--- config.mk ---
export PLATFORM = ihp-sg13g2
export DESIGN_NAME = time_unit_counter
export DESIGN_NICKNAME = d
export VERILOG_FILES = /design/src/rtl/clock_pkg.sv /design/src/rtl/rise_edge_det.sv /design/src/rtl/time_unit_counter.sv
export SDC_FILE = /design/constraint.sdc
export NUM_CORES = 1
export LEC_CHECK = 0
export BUFFER_PORTS_ARGS = -buffer_cell sg13g2_buf_1
export CAP_MARGIN = 10
export CORE_AREA = 20 20 83 86
export DETAILED_ROUTE_END_ITERATION = 16
export DIE_AREA = 0 0 103 106
export RECOVER_POWER = 50
export SETUP_SLACK_MARGIN = 0.02
export SLEW_MARGIN = 20
export SYNTH_ARGS = -nofsm -noshare
export SYNTH_HDL_FRONTEND = slang
export SYNTH_SLANG_ARGS = --single-unit
--- constraint.sdc ---
create_clock -name clk_i -period 3 [get_ports clk_i]
set_clock_uncertainty 0.1 [all_clocks]
set_input_delay 0.3 -clock clk_i [delete_from_list [all_inputs] [get_ports clk_i]]
set_output_delay 0.3 -clock clk_i [all_outputs]
set_load 0.03 [all_outputs]
--- src/rtl/clock_pkg.sv ---
// Shared definitions for the clock datapath: per-unit modulos, counter FSM
// states, and the binary-to-BCD helper used by the optional BCD outputs.
package clock_pkg;

  localparam int SEC_MODULO  = 60;
  localparam int MIN_MODULO  = 60;
  localparam int HOUR_MODULO = 24;

  typedef enum logic {
    ST_RUN    = 1'b0,
    ST_ADJUST = 1'b1
  } cnt_state_t;

  // Packs {tens, units} of a 0..99 binary value; the constant divisor keeps it a small ROM-like block.
  function automatic logic [7:0] bin_to_bcd(input logic [7:0] bin);
    return {4'(bin / 8'd10), 4'(bin % 8'd10)};
  endfunction

endpackage

--- src/rtl/rise_edge_det.sv ---
// Single-bit rising-edge detector: pulses for one cycle when d_i goes 0 -> 1.
// The history register clears on reset, so a level already high at release reads as an edge.
module rise_edge_det (
  input  logic clk_i,
  input  logic rstn_i,
  input  logic d_i,
  output logic edge_o
);

  logic level_q;

  always_ff @(posedge clk_i) begin
    if (!rstn_i) level_q <= 1'b0;
    else         level_q <= d_i;
  end

  assign edge_o = d_i & ~level_q;

endmodule

--- src/rtl/time_unit_counter.sv ---
// Chainable modulo-MODULO time-unit counter with RUN/ADJUST modes and direct load.
// Optional BCD outputs are compiled in when the macro BCD_OUT_EN is defined.
module time_unit_counter
  import clock_pkg::*;
#(
  parameter  int MODULO = SEC_MODULO,
  localparam int WIDTH  = $clog2(MODULO)
) (
  input  logic             clk_i,
  input  logic             rstn_i,
  input  logic             tick_i,
  input  logic             adj_mode_i,
  input  logic             inc_i,
  input  logic             dec_i,
  input  logic             load_i,
  input  logic [WIDTH-1:0] load_val_i,
  output logic [WIDTH-1:0] value_o,
  output logic             carry_o,
  output logic             adj_o
`ifdef BCD_OUT_EN
  ,
  output logic [3:0]       bcd_tens_o,
  output logic [3:0]       bcd_units_o
`endif
);

  localparam logic [WIDTH-1:0] MAX_VAL = WIDTH'(MODULO - 1);
  localparam logic [WIDTH-1:0] ONE     = WIDTH'(1);

  if (MODULO < 2 || MODULO > 256) begin : g_bad_modulo
    $error("time_unit_counter: MODULO must be in 2..256");
  end

  cnt_state_t       state_q, state_d;
  logic [WIDTH-1:0] value_q, value_d;
  logic             carry_q, carry_d;
  logic             inc_e, dec_e;

  rise_edge_det u_inc_edge (
    .clk_i  (clk_i),
    .rstn_i (rstn_i),
    .d_i    (inc_i),
    .edge_o (inc_e)
  );

  rise_edge_det u_dec_edge (
    .clk_i  (clk_i),
    .rstn_i (rstn_i),
    .d_i    (dec_i),
    .edge_o (dec_e)
  );

  // Priority: load, then adjust edges (ADJUST only), then tick (RUN only).
  always_comb begin
    // NOTE: every output of this block gets a default first, so no path can infer a latch.
    state_d = adj_mode_i ? ST_ADJUST : ST_RUN;
    value_d = value_q;
    carry_d = 1'b0;

    if (load_i) begin
      value_d = (load_val_i > MAX_VAL) ? MAX_VAL : load_val_i;
    end else if (state_q == ST_ADJUST) begin
      if (inc_e && !dec_e) begin
        value_d = (value_q == MAX_VAL) ? '0 : value_q + ONE;
      end else if (dec_e && !inc_e) begin
        value_d = (value_q == '0) ? MAX_VAL : value_q - ONE;
      end
    end else if (tick_i) begin
      if (value_q == MAX_VAL) begin
        value_d = '0;
        carry_d = 1'b1;
      end else begin
        value_d = value_q + ONE;
      end
    end
  end

  always_ff @(posedge clk_i) begin
    // NOTE: state is updated with non-blocking assignments so every register samples pre-edge values.
    if (!rstn_i) begin
      state_q <= ST_RUN;
      value_q <= '0;
      carry_q <= 1'b0;
    end else begin
      state_q <= state_d;
      value_q <= value_d;
      carry_q <= carry_d;
    end
  end

  assign value_o = value_q;
  assign carry_o = carry_q;
  assign adj_o   = (state_q == ST_ADJUST);

`ifdef BCD_OUT_EN
  if (MODULO > 100) begin : g_bad_bcd_modulo
    $error("time_unit_counter: MODULO must not exceed 100 with BCD_OUT_EN");
  end

  logic [7:0] bcd_q;

  // Fed from value_d so the BCD digits change on the same edge as value_o.
  always_ff @(posedge clk_i) begin
    if (!rstn_i) bcd_q <= '0;
    else         bcd_q <= bin_to_bcd(8'(value_d));
  end

  assign bcd_tens_o  = bcd_q[7:4];
  assign bcd_units_o = bcd_q[3:0];
`endif

endmodule

==> flow_summary.yaml, run 1 <==
grt:
  grt_pass1_wl_um: 4090
  grt_max_degree: 9
  grt_util_metal3_pct: 5.46
  grt_busiest_layer: "Metal2"
  grt_pass1_vias: 671
  metal2_usage_pct: 8.97
  grt_use_metal4_pct: 0
  grt_usage_pct: 3.48
  antenna_found_initial: 0
  overflow: 0
clock_tree:
  cts_hold_buf: 0
  h-tree-depth: 1
  insertion_delay_ns: 0.17
  root_buffer: "buf_2"
  cts_setup_buffers: 0
  numCtsBuffers: 3
  clk_pin_slew_ns: 0.06
  clock-sinks: 10
  clock_path_buffers: 2
  cts_tree: "done"
  ctsResizeCount: 0
die:
  core_um2: 3770
  num_io_pins: 21
  initial_core_util_pct: 34.5
  rows: 16
  dieHeight_um: 106
  die-area_um2: 10900
  tap_cells: 0
  fp.dieW_um: 103
synthesis:
  synthMuxAreaShare_pct: 4.32
  yosys.area_share.simple_pct: 29.0
  synth.cell_area_um2: 1300
  synth_compound_area_share_pct: 17.6
  synth_warnings: 1
  synth_xor_area_share_pct: 5.58
  seq_area_frac_synth_pct: 37.7
  synth_comb_area_leader: "simple AND/OR/NAND/NOR gates"
  synth_cells: 92
  post-synth-top-area-fraction_pct: 37.7
  synth-seq-cells: 10
  syn_avg_cell_area_um2: 14.1
  synth_area_leaders: "dfrbpq_1 (38%), a21oi_1 (7.0%), o21ai_1 (5.6%)"
  ys_types: 28
  yosys.area.top_type: "dfrbpq_1"
critical_path:
  critPathKind: "primary input to flop"
  start_kind: "primary input"
  arrival_ns: 1.26
  cp_max_fo: 7
  max_stage_delay_ns: 0.20
  required_ns: 2.94
  crit_path_top_delay_cell: "o21ai_1"
  r2r_slack_ns: 1.69
  path_cells: "buf_1, nor2b_2, o21ai_1, buf_1, nand2b_1, nand2_1, mux2_1, a221oi_1"
  path_buf_inv: 2
  end_kind: "flop"
  critPathTopFamily: "compound AO/OA/AOI/OAI gates"
  cpMostUsedCell: "buf_1"
power_and_ir_drop:
  p_clk_share_pct: 15.9
  vdd_ir_drop_max_v: 0.00127
  p_int_mw: 0.237
  power.total_mw: 0.314
  power_density_nw_per_um2: 206
  switchingPower_mw: 0.0770
  power.leakage_nw: 142
  swShare_pct: 24.5
  combPwrFrac_pct: 21.0
  p_seq_share_pct: 63.2
sta:
  period_needed_ns: 1.32
  drv_fanout: 0
  post-route-period-util_pct: 44.0
  slew_viol_final: 0
  slew_headroom_pct: 91.3
  setup-violations-final: 0
  timing.hold.ws_ns: 0.176
  setup_tns_ns: 0
  finalHoldViolCount: 0
  fmax_ghz: 0.758
  rsz0062_at_grt: "false"
  tightest_slew_ns: 0.217
detailed_routing:
  vias: 686
  via_per_inst: 5.53
  wirelength_um: 2610
  wl_per_cell_um: 21.0
  drt_iter0_markers: 101
  drt_first_pass_iters: 3
  drc: 0
  drtAntennaViolNets: 0
job:
  cap_violations: 0
layout:
  finalNetCount: 139
  diodes: 0
  drive_above_1_share_pct: 7.26
  syn_to_final_growth_pct: 17.2
  final_cell_mix: "buf_1 (23), a21oi_1 (10), dfrbpq_1 (10), tiehi (10), o21ai_1 (8)"
  mostFrequentLayoutCell: "buf_1"
outcome:
  status: "finished clean"
placed_design:
  numPortBuffers: 20
  dp_hpwl_um: 2150
  globalplace.congestion: 0.515
min_path:
  hold_path_class: "primary input to flop"
[cell families after synthesis]
family	after synthesis
DFF	10
muxes	3
and+or+nand+nor	41
other	1
AOI/OAI and AO/OA	23
buffers and inverters	9
xor gates and xnor gates	5
[final cells by class]
cell class / instances / area (µm²)
Tie cell: 10 / 72.6
Inverter: 6 / 32.7
Multi-Input combinational cell: 72 / 735
Sequential cell: 10 / 490
Fill cell: 259 / 2250
Clock buffer: 3 / 27.2
Timing Repair Buffer: 23 / 167
[layer usage]
layer   vias to the layer above  share of wire, %  routed length [µm]
Metal5                        -                 0                   0
Metal4                        0               1.5                  38
Metal3                        8                45                1170
Metal1                      385                 -                   -
Metal2                      293                54                1400
[sequential cells by signal (all words and copies together) (netlist names)]
name / cells
value_o: 6
u_inc_edge.level_q: 1
u_dec_edge.level_q: 1
adj_o: 1
carry_o: 1
[metrics by stage]
step	worst slack, ns	util, %	std cells	instance area, µm²
6_report	1.68	40.4	124	1520
5_1_grt	1.60	40.4	124	1520
4_1_cts	1.69	40.4	124	1520
3_5_place_dp	1.51	39.7	121	1500
3_3_place_gp	1.55	39.7	121	1500
2_1_floorplan	1.81	-	101	1370
[path summary, 6_finish.rpt]
path | from | endpoint | depth (start not counted)
worst max-delay path | dec_i | value_o[3] | 8
worst min-delay path | adj_mode_i | adj_o | 2
worst max register to register | u_inc_edge.level_q | value_o[3] | 7
worst min register to register | adj_o | carry_o | 1
[power by group through the flow]
stage	combinational, mW	clock [mW]	sequential [mW]
final	0.0658	0.0498	0.198
after floorplan	0.0427	0	0.206
after global routing	0.0736	0.0558	0.199
after CTS	0.0663	0.0525	0.198
after global placement	0.0645	0	0.202
after detailed placement	0.0660	0	0.202
[Yosys cell counts]
master	count
dfrbpq_1	10
nor4_1	1
and3_1	2
nor2b_2	1
a22oi_1	2
nand3_1	6
mux2_2	1
nor2b_1	3
a21oi_2	1
nand2b_1	2
nand2_1	7
xor2_1	1
inv_1	6
buf_4	2
nor3_2	1
nor2_2	1
xnor2_1	4
nor2_1	7
a21oi_1	10
buf_1	1
nor3_1	2
nand4_1	2
nand2b_2	1
tiehi	1
mux2_1	2
and2_1	5
o21ai_1	8
a221oi_1	2
No activity file was read; power rests on OpenSTA's default activity.
==> inputs of run 2 (changes only) <==
clock period = 1.1 ns   (was 3 ns; I/O delays follow)
==> run 2 against run 1 <==
Against the previous run:
- the run now ends with setup timing unresolved
- global-route usage is 0.30 points higher
- clock-buffer cell count is 1 higher
- first-iteration DRC count is 55% lower
- setup slack worse by 1.7 ns
- flip-flop and latch count stayed put
- critical endpoint is now value_o[2]
==> flow_summary.yaml, run 2 (synthesized netlist as in run 1, its figures left out) <==
sta:
  setup_ws_ns: -0.0621
  slew_viol_final: 0
  period_needed_ns: 1.16
  slew_headroom_pct: 93.0
  setup-violations-final: 5
  rsz0062_at_grt: "true"
  fmax_ghz: 0.861
  finalHoldViolCount: 0
  tightest_slew_ns: 0.176
  post-route-period-util_pct: 106
  drv_fanout: 0
layout:
  final_cell_mix: "buf_1 (33), tiehi (10), a21oi_1 (8), o21ai_1 (8)"
  fillers: 251
  syn_to_final_growth_pct: 31.5
  drive_above_1_share_pct: 13.5
  finish.instance_area_um2: 1710
  finalNetCount: 155
  final_core_util_pct: 45.3
  mostFrequentLayoutCell: "buf_1"
  diodes: 0
  largest_register_ffs: 6
  finalNonFillerCells: 141
detailed_routing:
  wirelength_um: 2780
  via_per_inst: 5.30
  drtAntennaViolNets: 0
  drt_first_pass_iters: 4
  drc: 0
  vias: 748
  wl_per_cell_um: 19.7
  drt_iter0_markers: 45
grt:
  metal2_usage_pct: 10.0
  grt_pass1_wl_um: 4520
  grt_pass1_vias: 752
  grt_busiest_layer: "Metal2"
  grt_usage_pct: 3.78
  overflow: 0
  grt_use_metal4_pct: 0
  grt_util_metal3_pct: 5.73
  antenna_found_initial: 0
  grt_max_degree: 9
critical_path:
  path_cells: "nand2b_2, buf_2, xor2_1, a21oi_2, nor2_2, buf_1, a221oi_1"
  critPathTopFamily: "compound AO/OA/AOI/OAI gates"
  path_buf_inv: 2
  crit_path_top_delay_cell: "dfrbpq_1"
  max_stage_delay_ns: 0.18
  arrival_ns: 1.09
  r2r_slack_ns: -0.06
  critPathKind: "flop to flop"
  required_ns: 1.02
  end_kind: "flop"
  start_kind: "flop"
  cp_max_fo: 5
die:
  fp.dieW_um: 103
  die-area_um2: 10900
  tap_cells: 0
  dieHeight_um: 106
  initial_core_util_pct: 34.5
  num_io_pins: 21
  core_um2: 3770
  rows: 16
power_and_ir_drop:
  p_int_mw: 0.681
  switchingPower_mw: 0.221
  p_clk_share_pct: 16.4
  p_seq_share_pct: 59.8
  power_density_nw_per_um2: 527
  power.leakage_nw: 133
  swShare_pct: 24.5
  power.total_mw: 0.902
  combPwrFrac_pct: 23.8
  vdd_ir_drop_max_v: 0.00447
clock_tree:
  h-tree-depth: 1
  numCtsBuffers: 3
  insertion_delay_ns: 0.16
  clock-sinks: 10
  cts_tree: "done"
  clock_path_buffers: 2
  root_buffer: "buf_2"
  clk_pin_slew_ns: 0.07
placed_design:
  dp_hpwl_um: 2290
  globalplace.congestion: 0.514
  dpl_cell_area_um2: 1620
  placed_cells: 133
  numPortBuffers: 20
outcome:
  violations: "setup timing"
  status: "complete, but fails checks"
min_path:
  hold_path_class: "primary input to flop"
job:
  cap_violations: 0
==> run 2: stage by stage <==
stage	hold slack (ns)	setup WS [ns]	TNS (ns)
final	0.0455	-0.0621	-0.234
after global routing	0.0483	-0.137	-0.722
after CTS	0.0413	-0.0489	-0.161
after detailed placement	0.167	-0.0490	-0.136
after global placement	0.162	-0.0505	-0.0678
after floorplan	0.0965	0.0103	0
==> run 2: area by class of cell <==
class | count | area, µm² | area share [%]
multi-input cells | 72 | 746 | 43.6
inverters | 6 | 32.7 | 1.91
repair buffers | 39 | 330 | 19.3
clock buffers | 4 | 34.5 | 2.01
flip-flops and latches | 10 | 495 | 29.0
tie cells | 10 | 72.6 | 4.24
==> run 2: path summary, 6_finish.rpt <==
| kind | start | end | cells past startpoint |
|---|---|---|---|
| max | u_inc_edge.level_q | value_o[2] | 7 |
| min | rstn_i | value_o[3] | 3 |
| max reg2reg | u_inc_edge.level_q | value_o[2] | 7 |
| min reg2reg | value_o[2] | carry_o | 1 |
==> run 2: what timing repair did <==
item                                    4_1_cts  5_1_grt
hold endpoints to repair                      2        0
gates cloned                                  0        0
endpoints found under the setup margin        6        6
setup buffers                                 2        1
hold buffers                                  2        0
resized for setup                             4        1
pin swaps                                     2        5
==> run 2: power groups by stage <==
stage | logic (mW) | clock network, mW | registers [mW]
floorplan | 0.121 | 0 | 0.568
global placement | 0.199 | 0 | 0.550
detailed placement | 0.202 | 0 | 0.550
CTS | 0.213 | 0.158 | 0.541
global route | 0.236 | 0.168 | 0.541
finish | 0.215 | 0.148 | 0.540
==> run 2: worst register-to-register path, delay by kind of cell (launching register included) <==
kind / cells / stage delay (ns)
buffers and inverters: 2 / 0.16
flip-flops: 1 / 0.18
AND/OR/NAND/NOR: 2 / 0.19
AO/OA/AOI/OAI: 2 / 0.29
XOR/XNOR: 1 / 0.10
==> run 2: per-layer routing <==
| layer | up-vias | routed length (µm) | share of wire (%) |
|---|---|---|---|
| Metal5 | - | 0 | 0 |
| Metal4 | 0 | 65 | 2.3 |
| Metal3 | 15 | 1260 | 45 |
| Metal2 | 321 | 1450 | 52 |
| Metal1 | 412 | - | - |
==> inputs of run 3 (changes only) <==
ABC_AREA = 1   (was default)
==> run 3 against run 2 <==
Against the previous run:
- critical path type unchanged
- total power fell by 2.1%
- highest routed layer unchanged
- largest power group unchanged
- global-route usage barely moved
- sequential power barely moved
- area after synthesis rose by 9.3%
- clock power fell by 11%
- the run now ends clean
==> flow_summary.yaml, run 3 <==
sta:
  setup-violations-final: 0
  finalHoldViolCount: 0
  rsz0062_at_grt: "true"
  drv_fanout: 0
  slew_viol_final: 0
  period_needed_ns: 1.04
  timing.hold.ws_ns: 0.0106
  tightest_slew_ns: 0.171
  fmax_ghz: 0.958
  setup_tns_ns: 0
  slew_headroom_pct: 93.2
  post-route-period-util_pct: 94.9
synthesis:
  yosys.area.top_type: "dfrbpq_1"
  synth_commonest_cells: "nand2_1 (37), nor2_1 (14), inv_1 (12)"
  synth.cell_area_um2: 1420
  synth_warnings: 1
  ys_types: 20
  post-synth-top-area-fraction_pct: 34.4
  synth_cells: 124
  syn_avg_cell_area_um2: 11.5
  synth_ff_type: "dfrbpq_1"
  seq_area_frac_synth_pct: 34.4
  yosysMostFrequentCell: "nand2_1"
  synth_area_leaders: "dfrbpq_1 (34%), nand2_1 (19%), nor2_1 (7.1%)"
  synth-seq-cells: 10
clock_tree:
  clock_path_buffers: 2
  h-tree-depth: 1
  root_buffer: "buf_2"
  clock-sinks: 10
  clk_pin_slew_ns: 0.06
  numCtsBuffers: 3
  insertion_delay_ns: 0.16
  cts_tree: "done"
grt:
  overflow: 0
  grt_util_metal3_pct: 5.37
  metal2_usage_pct: 10.5
  grt_max_degree: 9
  grt_pass1_wl_um: 4540
  grt_use_metal4_pct: 0
  grt_pass1_vias: 784
  grt_busiest_layer: "Metal2"
  antenna_found_initial: 0
  grt_usage_pct: 3.77
outcome:
  status: "finished clean"
detailed_routing:
  wirelength_metal2_um: 1630
  wl_metal4_um: 130
  via_per_inst: 4.86
  drt_iter0_markers: 35
  wl_per_cell_um: 17.5
  drtAntennaViolNets: 0
  drc: 0
  wirelength_um: 2940
  vias: 817
  drt_first_pass_iters: 4
  wl_metal3_um: 1180
layout:
  syn_to_final_growth_pct: 24.6
  mostFrequentLayoutCell: "nand2_1"
  drive_above_1_share_pct: 16.7
  final_cell_mix: "nand2_1 (37), buf_1 (32), nor2_1 (13), inv_1 (12)"
  largest_register_ffs: 6
  diodes: 0
  finalNetCount: 183
power_and_ir_drop:
  power.leakage_nw: 126
  vdd_ir_drop_max_v: 0.00614
  power_density_nw_per_um2: 499
die:
  num_io_pins: 21
  dieHeight_um: 106
  fp.dieW_um: 103
  die-area_um2: 10900
  rows: 16
  core_um2: 3770
  initial_core_util_pct: 37.7
  tap_cells: 0
critical_path:
  r2r_slack_ns: 0.06
  crit_path_end: "value_o[1]"
  r2r-start: "value_o[0]"
  end_kind: "flop"
  cp-startpoint: "value_o[0]"
  required_ns: 1.04
  reg2regPathDepth: 9
  critPathKind: "flop to flop"
  start_kind: "flop"
  cp_max_fo: 5
  r2r_end: "value_o[1]"
  arrival_ns: 0.98
min_path:
  hold_path_class: "primary input to flop"
  min_from: "tick_i"
placed_design:
  dp_hpwl_um: 2420
  numPortBuffers: 20
  globalplace.congestion: 0.530
job:
  cap_violations: 0
run 3: cell types whose count changed in the layout (fill, tap and decap cells not counted), sizes merged, moves of 3 or more:
cell / before / now
and2: 5 / 0
xnor2: 4 / 0
inv: 6 / 17
buf: 41 / 35
mux2: 3 / 0
o21ai: 8 / 2
nand2: 7 / 44
nor2: 8 / 19
run 3: worst max-delay path, stage by stage, from the launching register on:
cell and delay (ns):
dfrbpq_2 0.22, buf_1 0.08, buf_1 0.08, inv_1 0.04, nand2_1 0.07, nand2_1 0.06, nand3_1 0.08, nand3_1 0.05
nand2_1 0.07, a21oi_1 0.07
run 3: cell type report:
| type | instances | area (µm²) |
|---|---|---|
| clock buffer | 3 | 27.2 |
| sequential | 10 | 495 |
| tie | 10 | 72.6 |
| fill | 261 | 2000 |
| inverter | 17 | 105 |
| multi-input combinational | 95 | 824 |
| timing repair buffer | 33 | 249 |
run 3: per-stage QoR:
step                setup slack [ns]  instance area, µm²  util (%)  total power, mW  instances
floorplan                     0.0685                1490         -            0.679        133
finish                        0.0562                1770      47.0            0.884        168
global placement              0.0947                1650      43.8            0.733        156
detailed placement            0.0740                1650      43.8            0.737        156
CTS                           0.0502                1700      45.0            0.871        160
global route                 -0.0443                1770      47.0            0.938        168
run 3: kinds of logic (layout without fill, tap and decap cells):
family / Yosys count / count (layout) / synth area share [%]
AO/OA/AOI/OAI: 13 / 13 / 8.42
buffers and inverters: 18 / 53 / 7.91
flip-flops: 10 / 10 / 34.4
other: 1 / 10 / 0.510
AND/OR/NAND/NOR: 82 / 82 / 48.7
run 3: how the worst min path moves through the flow:
stage                               endpoint  slack [ns]  depth (start not counted)
after floorplan           u_dec_edge.level_q        0.09                          2
after global placement                 adj_o        0.15                          3
after detailed placement               adj_o        0.16                          3
after CTS                            carry_o       0.002                          2
after global routing                 carry_o       0.003                          2
final                                carry_o        0.01                          2
run 3: per-layer routing:
layer   up-vias  part of all wire (%)
Metal4        0                   4.4
Metal1      471                     -
Metal3       18                    40
Metal2      328                    55
Metal5        -                     0
run 3: report_power, final:
group	switching, mW	internal (mW)
clock network	0.0764	0.0544
logic	0.135	0.0787
registers	0.0171	0.522
run 3: what timing repair did:
action	in CTS	in global routing
setup buffers	0	8
setup endpoints to repair	0	4
resized for setup	0	5
hold endpoints to repair	1	0
hold buffers	1	0
